File: config.mk
export PLATFORM = asap7
export DESIGN_NAME = time_key_ctrl_flat
export DESIGN_NICKNAME = d
export VERILOG_FILES = /design/src/rtl/time_pkg.sv /design/src/rtl/time_key_ctrl_if.sv /design/src/rtl/key_debounce.sv /design/src/rtl/time_key_ctrl.sv /design/src/flat_wrapper.sv
export SDC_FILE = /design/constraint.sdc
export NUM_CORES = 1
export LEC_CHECK = 0
export ABC_AREA = 1
export BUFFER_PORTS_ARGS = -buffer_cell BUFx2_ASAP7_75t_R
export CORE_MARGIN = 0.5
export CORE_UTILIZATION = 65
export CORNER = BC
export DETAILED_ROUTE_END_ITERATION = 8
export HOLD_SLACK_MARGIN = 6.0
export PLACE_DENSITY = 0.89
export SYNTH_ARGS = -nofsm -noshare
export SYNTH_HDL_FRONTEND = slang
export SYNTH_SLANG_ARGS = --single-unit
File: constraint.sdc
# times in ps, capacitances in fF
create_clock -name CLOCK_50 -period 1064 [get_ports CLOCK_50]
set_input_delay 0 -clock CLOCK_50 [delete_from_list [all_inputs] [get_ports CLOCK_50]]
set_output_delay 0 -clock CLOCK_50 [all_outputs]
set_load 2 [all_outputs]
File: src/rtl/time_pkg.sv
// ============================================================================
// Module      : time_pkg
// Description : Shared constants for the time-setting key controller: key
//               indices, add-FSM state encoding and a counter-width helper.
// Revision    : 1.0 - initial release
// ============================================================================
`default_nettype none

package time_pkg;

    // Bit positions of the push-buttons within key_n
    localparam int KEY_MODE = 0;
    localparam int KEY_SEL  = 1;
    localparam int KEY_ADD  = 2;
    localparam int KEY_CLR  = 3;

    // Add auto-repeat state machine encoding
    localparam logic [1:0] ST_IDLE        = 2'd0;
    localparam logic [1:0] ST_PULSE       = 2'd1;
    localparam logic [1:0] ST_HOLD_DELAY  = 2'd2;
    localparam logic [1:0] ST_HOLD_REPEAT = 2'd3;

    // Bits needed to count 0..n-1 (at least one bit)
    function automatic int cnt_w(input int n);
        return (n > 1) ? $clog2(n) : 1;
    endfunction

endpackage

`default_nettype wire

File: src/rtl/time_key_ctrl_if.sv
// ============================================================================
// Module      : time_key_ctrl_if
// Description : Key inputs and time_float control outputs of the key
//               controller. The slave side is the controller itself.
// Revision    : 1.0 - initial release
// ============================================================================
`default_nettype none

interface time_key_ctrl_if;
    logic [3:0] key_n;
    logic       adjust;
    logic [3:0] select;
    logic       add;
    logic       clr;

    modport master (output key_n, input adjust, input select, input add, input clr);
    modport slave  (input key_n, output adjust, output select, output add, output clr);
endinterface

`default_nettype wire

File: src/rtl/key_debounce.sv
// ============================================================================
// Module      : key_debounce
// Description : Synchronizes one active-low key, debounces it and emits a
//               single-cycle press event. After reset the key is disarmed
//               until a stable release has been seen, so a key held through
//               reset never produces a press.
// Revision    : 1.0 - initial release
// ============================================================================
`default_nettype none

module key_debounce
    import time_pkg::*;
#(
    parameter int DEBOUNCE_CYC = 1_000_000
) (
    input  wire logic CLOCK_50,
    input  wire logic rst,
    input  wire logic key_n,
    output logic      pressed,
    output logic      press_evt
);

    localparam int             CW     = cnt_w(DEBOUNCE_CYC);
    localparam logic [CW-1:0]  c_last = CW'(DEBOUNCE_CYC - 1);

    logic          r_sync1;
    logic          r_sync2;
    logic [CW-1:0] r_cnt;
    logic          r_armed;
    logic          r_pressed;
    logic          r_evt;
    logic          w_level;
    logic          w_counting;

    assign w_level    = ~r_sync2;
    // Armed: count while the level disagrees with the accepted state.
    // Disarmed: count while the key is released, to arm once stable.
    assign w_counting = r_armed ? (w_level != r_pressed) : ~w_level;

    // Two-flop synchronizer, idles at the released level
    always_ff @(posedge CLOCK_50 or posedge rst) begin
        if (rst) begin
            r_sync1 <= 1'b1;
            r_sync2 <= 1'b1;
        end else begin
            r_sync1 <= key_n;
            r_sync2 <= r_sync1;
        end
    end

    // Stability counter, accepted level, arming flag and press event
    always_ff @(posedge CLOCK_50 or posedge rst) begin
        if (rst) begin
            r_cnt     <= '0;
            r_armed   <= 1'b0;
            r_pressed <= 1'b0;
            r_evt     <= 1'b0;
        end else begin
            r_evt <= 1'b0;
            if (!w_counting) begin
                r_cnt <= '0;
            end else if (r_cnt == c_last) begin
                r_cnt <= '0;
                if (r_armed) begin
                    r_pressed <= w_level;
                    r_evt     <= w_level;
                end else begin
                    r_armed <= 1'b1;
                end
            end else begin
                r_cnt <= r_cnt + 1'b1;
            end
        end
    end

    assign pressed   = r_pressed;
    assign press_evt = r_evt;

endmodule

`default_nettype wire

File: src/rtl/time_key_ctrl.sv
// ============================================================================
// Module      : time_key_ctrl
// Description : Turns four DE2 push-buttons into time_float controls: run/set
//               mode, digit select, add pulses with auto-repeat, clear pulses.
// Revision    : 1.0 - initial release
// ============================================================================
`default_nettype none

module time_key_ctrl
    import time_pkg::*;
#(
    parameter int DEBOUNCE_CYC     = 1_000_000,
    parameter int PULSE_CYC        = 16,
    parameter int REPEAT_DELAY_CYC = 25_000_000,
    parameter int REPEAT_RATE_CYC  = 5_000_000
) (
    input  wire logic      CLOCK_50,
    input  wire logic      rst,
    time_key_ctrl_if.slave bus
);

    localparam int PW   = cnt_w(PULSE_CYC);
    localparam int TMAX = (REPEAT_DELAY_CYC > REPEAT_RATE_CYC) ? REPEAT_DELAY_CYC : REPEAT_RATE_CYC;
    localparam int TW   = cnt_w(TMAX);
    localparam logic [PW-1:0] c_pulse_last = PW'(PULSE_CYC - 1);
    localparam logic [TW-1:0] c_delay_last = TW'(REPEAT_DELAY_CYC - 1);
    localparam logic [TW-1:0] c_rate_last  = TW'(REPEAT_RATE_CYC - 1);
    localparam logic [TW-1:0] c_tcnt_sat   = TW'(TMAX - 1);

    logic [3:0]    w_pressed;
    logic [3:0]    w_evt;
    logic          w_unused_pressed;

    logic          r_adjust, r_add, r_clr, r_rep;
    logic          r_mode_pend, r_clr_pend, r_add_pend;
    logic [3:0]    r_select;
    logic [1:0]    r_state;
    logic [PW-1:0] r_pcnt, r_ccnt;
    logic [TW-1:0] r_tcnt;

    logic          w_add_busy, w_clr_busy, w_clr_start, w_clr_next;
    logic          w_add_start, w_add_pend_nxt, w_rep_nxt, w_timeout;
    logic          w_mode_req, w_mode_go;
    logic [1:0]    w_state_nxt;

    generate
        for (genvar gi = 0; gi < 4; gi++) begin : g_key
            key_debounce #(.DEBOUNCE_CYC(DEBOUNCE_CYC)) u_deb (
                .CLOCK_50 (CLOCK_50),
                .rst      (rst),
                .key_n    (bus.key_n[gi]),
                .pressed  (w_pressed[gi]),
                .press_evt(w_evt[gi])
            );
        end
    endgenerate

    // Only the add key's held level drives behaviour (auto-repeat)
    assign w_unused_pressed = ^{w_pressed[KEY_MODE], w_pressed[KEY_SEL], w_pressed[KEY_CLR]};

    // A running pulse stays high next cycle unless this is its last cycle
    assign w_add_busy  = r_add && (r_pcnt != c_pulse_last);
    assign w_clr_busy  = r_clr && (r_ccnt != c_pulse_last);
    // Clear waits for a running add pulse to finish; it never truncates it
    assign w_clr_start = !r_adjust && !r_clr && !w_add_busy && (w_evt[KEY_CLR] || r_clr_pend);
    assign w_clr_next  = w_clr_start || w_clr_busy;
    assign w_timeout   = (r_state == ST_HOLD_REPEAT) ? (r_tcnt >= c_rate_last)
                                                     : (r_tcnt >= c_delay_last);

    // Add FSM next state; every entry into PULSE yields to an active clear
    always_comb begin
        w_state_nxt    = r_state;
        w_add_start    = 1'b0;
        w_add_pend_nxt = r_add_pend;
        w_rep_nxt      = r_rep;
        case (r_state)
            ST_IDLE: begin
                if (r_adjust) begin
                    w_add_pend_nxt = 1'b0;
                end else if ((w_evt[KEY_ADD] && !w_evt[KEY_CLR]) || r_add_pend) begin
                    if (w_clr_next) begin
                        w_add_pend_nxt = 1'b1;
                    end else begin
                        w_add_start    = 1'b1;
                        w_add_pend_nxt = 1'b0;
                        w_rep_nxt      = 1'b0;
                    end
                end
            end
            ST_PULSE: begin
                if (r_pcnt == c_pulse_last) begin
                    if (!w_pressed[KEY_ADD])
                        w_state_nxt = ST_IDLE;
                    else
                        w_state_nxt = r_rep ? ST_HOLD_REPEAT : ST_HOLD_DELAY;
                end
            end
            default: begin
                if (r_adjust || !w_pressed[KEY_ADD]) begin
                    w_state_nxt = ST_IDLE;
                end else if (w_timeout && !w_clr_next) begin
                    w_add_start = 1'b1;
                    w_rep_nxt   = 1'b1;
                end
            end
        endcase
        if (w_add_start)
            w_state_nxt = ST_PULSE;
    end

    // Mode toggles only when no pulse is high in the coming cycle
    assign w_mode_req = w_evt[KEY_MODE] || r_mode_pend;
    assign w_mode_go  = w_mode_req && !w_clr_next && !w_add_start && !w_add_busy;

    // Add FSM state, pulse counter and time-since-pulse-start counter
    always_ff @(posedge CLOCK_50 or posedge rst) begin
        if (rst) begin
            r_state    <= ST_IDLE;
            r_add      <= 1'b0;
            r_pcnt     <= '0;
            r_tcnt     <= '0;
            r_rep      <= 1'b0;
            r_add_pend <= 1'b0;
        end else begin
            r_state    <= w_state_nxt;
            r_add      <= w_add_start || w_add_busy;
            r_rep      <= w_rep_nxt;
            r_add_pend <= w_add_pend_nxt;
            if (w_add_start)
                r_pcnt <= '0;
            else if (r_add)
                r_pcnt <= r_pcnt + 1'b1;
            if (w_add_start)
                r_tcnt <= '0;
            else if (r_tcnt < c_tcnt_sat)
                r_tcnt <= r_tcnt + 1'b1;
        end
    end

    // Clear pulse generation with a pending flag for presses during add
    always_ff @(posedge CLOCK_50 or posedge rst) begin
        if (rst) begin
            r_clr      <= 1'b0;
            r_ccnt     <= '0;
            r_clr_pend <= 1'b0;
        end else begin
            r_clr <= w_clr_next;
            if (w_clr_start)
                r_ccnt <= '0;
            else if (r_clr)
                r_ccnt <= r_ccnt + 1'b1;
            if (r_adjust || w_clr_start)
                r_clr_pend <= 1'b0;
            else if (w_evt[KEY_CLR])
                r_clr_pend <= 1'b1;
        end
    end

    // Mode toggle with deferral, and digit select stepping in set mode
    always_ff @(posedge CLOCK_50 or posedge rst) begin
        if (rst) begin
            r_adjust    <= 1'b1;
            r_mode_pend <= 1'b0;
            r_select    <= 4'd0;
        end else begin
            if (w_mode_go)
                r_adjust <= ~r_adjust;
            r_mode_pend <= w_mode_req && !w_mode_go;
            if (w_evt[KEY_SEL] && !r_adjust)
                r_select <= r_select + 4'd1;
        end
    end

    assign bus.adjust = r_adjust;
    assign bus.select = r_select;
    assign bus.add    = r_add;
    assign bus.clr    = r_clr;

endmodule

`default_nettype wire

File: src/flat_wrapper.sv
// flat-port wrapper written by rule: the top's interface ports become plain ports
module time_key_ctrl_flat import time_pkg::*;
#(
    parameter int DEBOUNCE_CYC     = 1_000_000,
    parameter int PULSE_CYC        = 16,
    parameter int REPEAT_DELAY_CYC = 25_000_000,
    parameter int REPEAT_RATE_CYC  = 5_000_000
)
  (CLOCK_50, rst, bus_key_n, bus_adjust, bus_select, bus_add, bus_clr);
  time_key_ctrl_if bus_i ();
  input  wire logic CLOCK_50;
  input  wire logic rst;
  input wire logic [$bits(bus_i.key_n)-1:0] bus_key_n;
  output wire logic [$bits(bus_i.adjust)-1:0] bus_adjust;
  output wire logic [$bits(bus_i.select)-1:0] bus_select;
  output wire logic [$bits(bus_i.add)-1:0] bus_add;
  output wire logic [$bits(bus_i.clr)-1:0] bus_clr;
  assign bus_i.key_n = bus_key_n;
  assign bus_adjust = bus_i.adjust;
  assign bus_select = bus_i.select;
  assign bus_add = bus_i.add;
  assign bus_clr = bus_i.clr;
  time_key_ctrl #(.DEBOUNCE_CYC(DEBOUNCE_CYC), .PULSE_CYC(PULSE_CYC), .REPEAT_DELAY_CYC(REPEAT_DELAY_CYC), .REPEAT_RATE_CYC(REPEAT_RATE_CYC)) u_core (.CLOCK_50(CLOCK_50), .rst(rst), .bus(bus_i));
endmodule
==> results of run 1 <==
==> where the power goes <==
group | switching [mW] | leakage, nW | internal (mW)
Sequential | 0.00137 | 14.9 | 0.120
Combinational | 0.0145 | 45.0 | 0.00530
Clock | 0.0865 | 4.60 | 0.115
Total | 0.102 | 64.5 | 0.240
==> area by class of cell <==
class	instances	area, um^2
Sequential cell	146	55.3
Multi-Input combinational cell	549	54.8
Fill cell	824	42.2
Inverter	160	7.25
Tie cell	146	6.39
Clock buffer	22	4.20
Timing Repair Buffer	43	3.28
Tap cell	98	2.86
Clock inverter	10	0.889
==> cells by family after synthesis <==
logic type | synth area share [%]
xor gates and xnor gates | 2.31
AOI/OAI and AO/OA | 11.8
other | 0.0371
DFF | 47.0
and+or+nand+nor | 32.5
buffers and inverters | 6.45
==> per-stage QoR <==
stage / power (mW) / util [%] / cells / worst slack (ps)
final: 0.343 / 76.2 / 1174 / 771
after global routing: 0.352 / 76.2 / 1174 / 759
after CTS: 0.343 / 76.1 / 1172 / 779
after detailed placement: 0.141 / 72.1 / 1113 / 780
after global placement: 0.141 / 72.0 / 1112 / 776
after floorplan: 0.139 / - / 1005 / 675
==> worst max-delay path, delay by kind of cell, from the launching register on <==
kind / cells / cell delay (ps)
compound gates: 3 / 77
buf+inv: 1 / 13
flops: 1 / 61
simple gates: 6 / 129
==> layer usage <==
layer  up-vias  track usage, %  wire length (um)
M7           -               0                 0
M6           0               0                 0
M5           0            1.98                24
M4          28            2.87               156
M3         409            23.4               969
M2        4290            27.1               675
M1        2971               -                 -
==> repair_timing <==
item                                    in CTS  in global routing
hold buffers                                27                  2
endpoints found under the setup margin       0                  0
endpoints found under the hold margin       82                  2
==> flip-flops by register name (all words and copies together) (netlist names), 4 cells and up <==
signal	count
u_core.bus.select	4
u_core.g_key.u_deb.pressed	4
u_core.g_key.u_deb.r_sync2	4
u_core.r_tcnt	25
u_core.r_ccnt	4
u_core.g_key.u_deb.r_armed	4
u_core.g_key.u_deb.r_sync1	4
u_core.g_key.u_deb.r_cnt	80
u_core.g_key.u_deb.press_evt	4
u_core.r_pcnt	4
==> worst paths after layout <==
| kind | start | endpoint | depth (start not counted) |
|---|---|---|---|
| max | u_core.r_tcnt[23] | u_core.r_tcnt[23] | 10 |
| min | rst | u_core.g_key[1].u_deb.r_cnt[8] | 4 |
| max reg2reg | u_core.r_tcnt[23] | u_core.r_tcnt[23] | 10 |
| min reg2reg | u_core.g_key[2].u_deb.r_sync1 | u_core.g_key[2].u_deb.r_sync2 | 1 |
| max in group asynchronous | rst | u_core.g_key[0].u_deb.r_sync2 | 5 |
| min in group CLOCK_50 | bus_key_n[1] | u_core.g_key[1].u_deb.r_sync1 | 7 |
==> cells in the final DEF, fill, tap and decap left out, types with 15 or more instances in the layout <==
master / n
AND2x2: 40
AND3x1: 65
AO21x1: 39
AOI21x1: 23
BUFx10: 17
BUFx2: 42
DFFASRHQNx1: 146
INVx1: 149
NAND2x1: 101
NOR2x1: 131
OA21x2: 34
OAI21x1: 26
TIEHIx1: 146
XOR2x2: 15
==> summary.md, run 1 <==
| Metric | Value |
|---|---|
| CP startpoint kind | `register` |
| Vias in the first global route | `approximately 7000` |
| Rel. slew slack | `37.9%` |
| Drt first-iter violations | `roughly 220` |
| P&R area growth vs syn | `14.6%` |
| Die Width | `14.5 um` |
| Mapped Cells | `860` |
| Mapped Area | `118 um^2` |
| CTS Buf Count | `17` |
| Setup crit end kind | `register` |
| Placer Congestion | `0.562` |
| Clock skew | `around 5.9 ps` |
| Slew Viols, Final | `0` |
| Static leakage | `64.5 nW` |
| Via density | `6.56` |
| Detail Route Antenna Nets | `0` |
| HP Class | `input port to asynchronous set/reset pin` |
| RSZ-0062 raised after global routing | `no` |
| Maximum root-to-sink buffer count | `2` |
| Top cell type's share of synthesized area | `a little under half` |
| Clk Latency, worst-skew pair | `63 ps` |
| Dpl hpwl | `1280 um` |
| Clock tree sinks | `146` |
| CTS tree | `built` |
| Period utilisation layout | `27.6%` |
| Port Buf Inserts | `12` |
| Worst slew pin tran | `199 ps` |
| Row count | `49` |
| Minimum hold slack | `3.25 ps` |
| Placed Area | `roughly 130 um^2` |
| Slowest stage delay, CP | `~60 ps` |
| Largest net degree at the start of global routing | `86` |
| Critical path type | `register to register` |
| Cell taking the most area after synthesis | `DFFASRHQNx1` |
| Syn_area_per_cell | `0.137 um^2` |
| Cell with the most instances after synthesis | `INVx1` |
| WP data arrival | `352 ps` |
| Synth top area cells | `DFFASRHQNx1 47%, NOR2x1 9.7%, NAND2x1 7.5%, INVx1 5.6%, AND3x1 4.8%` |
| FMAX | `3410 MHz` |
| Netlist cell types | `37` |
| Crit-path cells | `NAND2x1 -> INVx2 -> NAND3x1 -> NOR2x1 -> NAND2x1 -> OAI21x1 -> OAI21x1 -> NOR2x1 -> NAND2x1 -> OAI21x1` |
| Setup Buffers After CTS | `0` |
| Seq/Total Area, Yosys | `47.0%` |
| Clock Tree Root | `BUFx4` |
| Antenna Cells | `0` |
| Routed length per instance | `1.56 um` |
| Die area | `209 um^2` |
| Setup Viol. Count Final | `0` |
| Share of cells above drive strength 1 | `a little under a fifth` |
| Synth top cells by count | `150 x INVx1, 146 x DFFASRHQNx1, 131 x NOR2x1, 101 x NAND2x1, 65 x AND3x1` |
| R2R setup slack | `771 ps` |
| GRT Util Overall | `~11%` |
| CTS resizes | `0` |
| Fin Setup TNS | `0 ps` |
| Main synth FF type | `DFFASRHQNx1` |
| Initial core utilization | `between 60 and 70%` |
| Critical Path RT | `~1100 ps` |
| Final instance area | `135 um^2` |
| Post-synth ARST share | `100%` |
| Vias | `slightly below 8000` |
| Final Hold Viols | `0` |
| Synth warn | `1` |
| Maximum resistive drop on vdd | `0.00129 V` |
| Minimum clock period | `approximately 290 ps` |
| Critical Path Fanout Max | `18` |
| Drt total wl | `1830 um` |
| CP max-delay cell | `DFFASRHQNx1` |
| Drt drc | `0` |
| Max cap viols | `0` |
| I/O Pins | `13` |
| #FFs+latches synth | `146` |
| Core area | `177 um^2` |
| Grt ovf | `0` |
| H-tree levels | `4` |
| Final net count | `1069` |
| Die height | `14.5 um` |
| Outcome | `finished clean` |
| First-pass GRT wire length | `3130 um` |
| DR pass1 iterations | `3` |
| Worst-path clk slew | `between 10 and 15 ps` |
| Power per cell area | `2540 nW/um^2` |
(Power assumes the default switching activity.)
==> run 2, diff against run 1 <==
--- a/config.mk
+++ b/config.mk
@@ -8,11 +8,11 @@
 export ABC_AREA = 1
 export BUFFER_PORTS_ARGS = -buffer_cell BUFx2_ASAP7_75t_R
 export CORE_MARGIN = 0.5
-export CORE_UTILIZATION = 65
+export CORE_UTILIZATION = 63
 export CORNER = BC
 export DETAILED_ROUTE_END_ITERATION = 8
 export HOLD_SLACK_MARGIN = 6.0
-export PLACE_DENSITY = 0.89
+export PLACE_DENSITY = 0.87
 export SYNTH_ARGS = -nofsm -noshare
 export SYNTH_HDL_FRONTEND = slang
 export SYNTH_SLANG_ARGS = --single-unit
==> constraint.sdc (replaced) <==
# times in ps, capacitances in fF
create_clock -name CLOCK_50 -period 300 [get_ports CLOCK_50]
set_input_delay 0 -clock CLOCK_50 [delete_from_list [all_inputs] [get_ports CLOCK_50]]
set_output_delay 0 -clock CLOCK_50 [all_outputs]
set_load 2 [all_outputs]
==> run 2 against run 1 <==
Against the previous run:
- hold slack improved by 7.9 ps
- maximum frequency rose by 11%
- clock power rose to 3.4 times the previous value
- count of clock-buffer cells in the layout fell by 1
- non-clock buffer count rose by 11
- die area rose by 3.0%
- largest cell class unchanged
==> summary.md, run 2 (synthesized netlist as in run 1, its figures left out) <==
| Metric | Value |
|---|---|
| Drt drc | `0` |
| Placed Area | `128 um^2` |
| Clock tree sinks | `146` |
| Crit-path cells | `NAND2x1 -> INVx2 -> NAND2x2 -> NOR2x1 -> NAND2x1 -> NOR2x1 -> OAI21x1 -> OAI21x1 -> BUFx3 -> AO21x1 -> AOI21x1` |
| Slew Viols, Final | `0` |
| Fillers | `871` |
| DR pass1 iterations | `4` |
| Critical path type | `register to register` |
| Die area | `roughly 220 um^2` |
| Max cap viols | `0` |
| Clock Tree Root | `BUFx4` |
| Setup Viol. Count Final | `0` |
| Largest regs | `u_core.g_key.u_deb.r_cnt (80), u_core.r_tcnt (25)` |
| CP delay by family, top | `simple AND/OR/NAND/NOR gates` |
| Rel. slew slack | `38.2%` |
| Core area | `184 um^2` |
| Row count | `50` |
| Antenna Cells | `0` |
| Final Hold Viols | `0` |
| P&R area growth vs syn | `15.2%` |
| Dpl hpwl | `1300 um` |
| Drt total wl | `1810 um` |
| Vias in the first global route | `just over 7000` |
| Maximum resistive drop on vdd | `~0.0039 V` |
| RSZ-0062 raised after global routing | `no` |
| Largest net degree at the start of global routing | `58` |
| Routed length per instance | `1.52 um` |
| Share of cells above drive strength 1 | `19.3%` |
| Minimum clock period | `around 270 ps` |
| Grt ovf | `0` |
| Fin Setup TNS | `0 ps` |
| Clock skew | `about 6.4 ps` |
| Vias | `7633` |
| Die height | `14.7 um` |
| Port Buf Inserts | `12` |
| CTS resizes | `0` |
| Clock Power Share | `57.3%` |
| CTS tree | `built` |
| H-tree levels | `4` |
| Die Width | `14.7 um` |
| Most frequent cells in the layout | `149 x INVx1, 146 x DFFASRHQNx1, 146 x TIEHIx1` |
| WP data arrival | `~310 ps` |
| Reg area | `55.3 um^2` |
| Initial core utilization | `64.1%` |
| Most common cell after layout, fill and taps aside | `INVx1` |
| GRT Util Overall | `11.1%` |
| Slowest stage delay, CP | `60 ps` |
| Gate power share | `6.2%` |
| Final net count | `~1100` |
| Detail Route Antenna Nets | `0` |
| FMAX | `roughly 3800 MHz` |
| Worst-path clk slew | `roughly 12 ps` |
| HP Class | `input port to register` |
| Static leakage | `64.6 nW` |
| Sw frac | `30.7%` |
| Seq pwr share | `36.5%` |
| First-pass GRT wire length | `3120 um` |
| Via density | `~6.4` |
| Drt first-iter violations | `133` |
| Power per cell area | `8700 nW/um^2` |
| Period utilisation layout | `between 80% and 90%` |
| Sw Pwr | `about 0.36 mW` |
| CP max-delay cell | `DFFASRHQNx1` |
| Worst slew pin tran | `198 ps` |
| Post-cts hold buffer count | `34` |
| Multi-input logic area | `around 55 um^2` |
| CTS Buf Count | `17` |
| I/O Pins | `13` |
| Setup crit end kind | `register` |
| Placer Congestion | `0.587` |
| Setup Buffers After CTS | `0` |
| Critical Path RT | `346 ps` |
| Most flop-heavy register | `u_core.g_key.u_deb.r_cnt` |
| Critical Path Fanout Max | `10` |
| Clk Latency, worst-skew pair | `64 ps` |
| CP startpoint kind | `register` |
| Worst Path Buf+Inv | `2` |
| Final instance area | `between 100 and 150 um^2` |
| Internal Power | `just over 0.8 mW` |
| Power Total | `roughly 1.2 mW` |
| Maximum root-to-sink buffer count | `2` |
| Largest register FFs | `80` |
| Outcome | `finished clean` |
## run 2: area by class of cell
| class | count | share of cell area [%] |
|---|---|---|
| Timing Repair Buffer | 54 | 2.99 |
| Tap cell | 100 | 2.15 |
| Clock buffer | 21 | 2.81 |
| Clock inverter | 10 | 0.827 |
| Inverter | 160 | 5.34 |
| Sequential cell | 146 | 40.8 |
| Tie cell | 146 | 4.71 |
| Multi-Input combinational cell | 549 | 40.4 |
## run 2: tightest hold or removal path, cell delays in order
cell and delay (ps):
BUFx2 10, BUFx2 12, BUFx2 12, BUFx2 12, BUFx2 12, BUFx2 12, BUFx2 12
## run 2: layer usage
metal	track usage (%)	up-vias	wire, um
M1	-	2992	-
M2	25.3	4259	655
M3	23.8	348	975
M4	2.51	34	145
M5	2.73	0	29
M6	0	0	0
M7	0	-	0
## run 2: power groups by stage
stage | logic, mW | registers (mW) | clock network [mW]
6_report | 0.0734 | 0.431 | 0.676
5_1_grt | 0.0781 | 0.431 | 0.705
3_3_place_gp | 0.0618 | 0.440 | 0
2_1_floorplan | 0.0537 | 0.440 | 0
3_5_place_dp | 0.0623 | 0.441 | 0
4_1_cts | 0.0720 | 0.431 | 0.681
## run 2: stage by stage
stage	std cells	util, %	hold WS (ps)	worst slack [ps]
floorplan	1005	-	-9.97	50.6
global placement	1121	69.8	1.02	44.1
detailed placement	1121	69.8	1.09	39.7
CTS	1186	73.9	6.57	36.6
global route	1186	73.9	8.74	22.8
finish	1186	73.9	11.2	34.5
## run 2: path summary, 6_finish.rpt
kind,start,endpoint,cells after the start,slack (ps)
min,bus_key_n[2],u_core.g_key[2].u_deb.r_sync1,7,11
min in group asynchronous,rst,u_core.g_key[1].u_deb.r_sync2,8,21
max,u_core.r_tcnt[23],u_core.r_tcnt[11],11,35
min reg2reg,u_core.g_key[1].u_deb.r_sync1,u_core.g_key[1].u_deb.r_sync2,1,29
max in group asynchronous,rst,u_core.g_key[0].u_deb.r_cnt[17],9,164
max reg2reg,u_core.r_tcnt[23],u_core.r_tcnt[11],11,35
==> run 3, diff against run 2 <==
--- a/config.mk
+++ b/config.mk
@@ -12,7 +12,7 @@
 export CORNER = BC
 export DETAILED_ROUTE_END_ITERATION = 8
 export HOLD_SLACK_MARGIN = 6.0
-export PLACE_DENSITY = 0.87
+export PLACE_DENSITY = 0.86
 export SYNTH_ARGS = -nofsm -noshare
 export SYNTH_HDL_FRONTEND = slang
 export SYNTH_SLANG_ARGS = --single-unit
==> run 3 against run 2 <==
Against the previous run:
- clock power is 3% higher
- largest cell class unchanged
- highest routed layer unchanged
- worst setup slack better by 2.2 ps
- combinational power is 1% higher
- critical endpoint is now u_core.r_tcnt[18]
- power is 1.7% higher
- clock skew is 1.2 ps lower
- sequential share of layout area is 0.25 points lower
- register-to-register slack better by 2 ps
- non-clock buffer count is 2 higher
- count of clock-buffer cells in the layout is 1 lower
==> summary.md, run 3 (synthesized netlist as in run 1, its figures left out) <==
| Metric | Value |
|---|---|
| CP max-delay cell | `DFFASRHQNx1` |
| Final net count | `between 1000 and 1500` |
| Via density | `6.48` |
| Reg2reg start | `u_core.r_tcnt[21]` |
| Row count | `50` |
| H-tree levels | `4` |
| Vias | `7703` |
| Outcome | `finished clean` |
| Routed length per instance | `1.57 um` |
| Critical Path Fanout Max | `17` |
| Final core utilization | `about three quarters` |
| Clock Tree Root | `BUFx4` |
| Rel. slew slack | `45.3%` |
| Slew Viols, Final | `0` |
| Grt ovf | `0` |
| Worst-path clk slew | `between 10 and 15 ps` |
| CP delay by family, top | `simple AND/OR/NAND/NOR gates` |
| CP Launch Point | `u_core.r_tcnt[21]` |
| Critical path type | `register to register` |
| Critical Path RT | `347 ps` |
| Final worst slack | `36.8 ps` |
| HP Class | `input port to register` |
| Slowest stage delay, CP | `59 ps` |
| RSZ-0062 raised after global routing | `no` |
| Most used cell, CP | `NOR2x1` |
| Placed Area | `128 um^2` |
| Power Total | `1.20 mW` |
| Drt first-iter violations | `between 150 and 200` |
| Pre-CTS setup slack | `roughly 43 ps` |
| R2r worst-path depth | `12` |
| Die height | `~15 um` |
| Largest register FFs | `80` |
| Minimum clock period | `263 ps` |
| GRT Util Overall | `11.5%` |
| Minimum hold slack | `17.9 ps` |
| Dpl hpwl | `1320 um` |
| CTS Buf Count | `17` |
| Non-filler cells in the finished layout | `approximately 1200` |
| I/O Pins | `13` |
| Crit-path cells | `NOR2x2 -> NAND2x2 -> NOR2x1 -> OAI21x1 -> NAND2x2 -> NOR2x2 -> NAND2x1 -> NOR2x1 -> AND2x2 -> NAND2x1 -> INVx1 -> NOR2x1` |
| Drt drc | `0` |
| Hold path cells | `8` |
| Vias in the first global route | `7204` |
| Antenna Cells | `0` |
| Setup crit end | `u_core.r_tcnt[18]` |
| FMAX | `3800 MHz` |
| Setup Viol. Count Final | `0` |
| Setup crit end kind | `register` |
| Core area | `184 um^2` |
| CTS resizes | `0` |
| Most common cell after layout, fill and taps aside | `INVx1` |
| Worst Path Buf+Inv | `1` |
| Maximum root-to-sink buffer count | `2` |
| Placer Congestion | `approximately 0.56` |
| Fin Setup TNS | `0 ps` |
| Period utilisation layout | `87.7%` |
| Die Width | `14.7 um` |
| Clock skew | `5.15 ps` |
| Most frequent cells in the layout | `149 x INVx1, 146 x DFFASRHQNx1, 146 x TIEHIx1` |
| P&R area growth vs syn | `15.9%` |
| Final Hold Viols | `0` |
| Max cap viols | `0` |
| Largest net degree at the start of global routing | `53` |
| Most flop-heavy register | `u_core.g_key.u_deb.r_cnt` |
| Largest regs | `u_core.g_key.u_deb.r_cnt (80), u_core.r_tcnt (25)` |
| R2R setup slack | `37 ps` |
| Port Buf Inserts | `12` |
| Maximum resistive drop on vdd | `0.00510 V` |
| Final instance area | `about 140 um^2` |
| WP data arrival | `310 ps` |
| Die area | `215 um^2` |
| Share of cells above drive strength 1 | `approximately a fifth` |
| Clock tree sinks | `146` |
| Drt total wl | `1870 um` |
| Placed Cells | `1122` |
| Detail Route Antenna Nets | `0` |
| Clk Latency, worst-skew pair | `64 ps` |
| FF-to-FF End | `u_core.r_tcnt[18]` |
| First-pass GRT wire length | `about 3200 um` |
| Setup Buffers After CTS | `0` |
| DR pass1 iterations | `3` |
| Initial core utilization | `64.1%` |
| CTS tree | `built` |
| Worst slew pin tran | `175 ps` |
| Number of stages on the worst setup path | `12` |
| CP startpoint kind | `register` |
| Static leakage | `65.0 nW` |
| Power per cell area | `8790 nW/um^2` |
==> run 3: cell type report <==
| type | count | area, um^2 |
|---|---|---|
| Clock buffer | 20 | 3.79 |
| Clock inverter | 12 | 1.78 |
| Fill cell | 890 | 47.2 |
| Inverter | 160 | 7.25 |
| Multi-Input combinational cell | 549 | 54.8 |
| Sequential cell | 146 | 55.3 |
| Tap cell | 100 | 2.92 |
| Tie cell | 146 | 6.39 |
| Timing Repair Buffer | 56 | 4.27 |
==> run 3: report_power, final <==
group,total (mW),internal (mW),switching (mW)
Combinational,0.0744,0.0214,0.0529
Clock,0.695,0.377,0.318
Sequential,0.430,0.426,0.00483
Total,1.20,0.824,0.375
==> run 3: timing repair <==
action                                 4_1_cts  5_1_grt
hold buffers                                35        0
endpoints found under the hold margin       65        0
setup endpoints to repair                    0        0
==> run 3: how the worst min path moves through the flow <==
stage | start | endpoint | slack, ps
after global placement | bus_key_n[1] | u_core.g_key[1].u_deb.r_sync1 | 1
after global routing | bus_key_n[3] | u_core.g_key[3].u_deb.r_sync1 | 17
after floorplan | bus_key_n[0] | u_core.g_key[0].u_deb.r_sync1 | -10
after CTS | bus_key_n[1] | u_core.g_key[1].u_deb.r_sync1 | 15
final | bus_key_n[0] | u_core.g_key[0].u_deb.r_sync1 | 18
after detailed placement | bus_key_n[3] | u_core.g_key[3].u_deb.r_sync1 | 1
==> run 3: tightest hold or removal path, stage by stage <==
cell and delay, ps:
BUFx2 10, BUFx2 12, BUFx2 12, BUFx2 12, BUFx2 12, BUFx2 12
BUFx2 12, BUFx2 12
==> run 3: routing by layer <==
metal	track usage, %	share of wire [%]	up-vias	wire length [um]
M3	24.9	54	394	1010
M5	2.61	1.4	0	27
M7	0	0	-	0
M1	-	-	2997	-
M6	0	0	0	0
M4	2.14	8.3	35	155
M2	26.5	36	4277	667
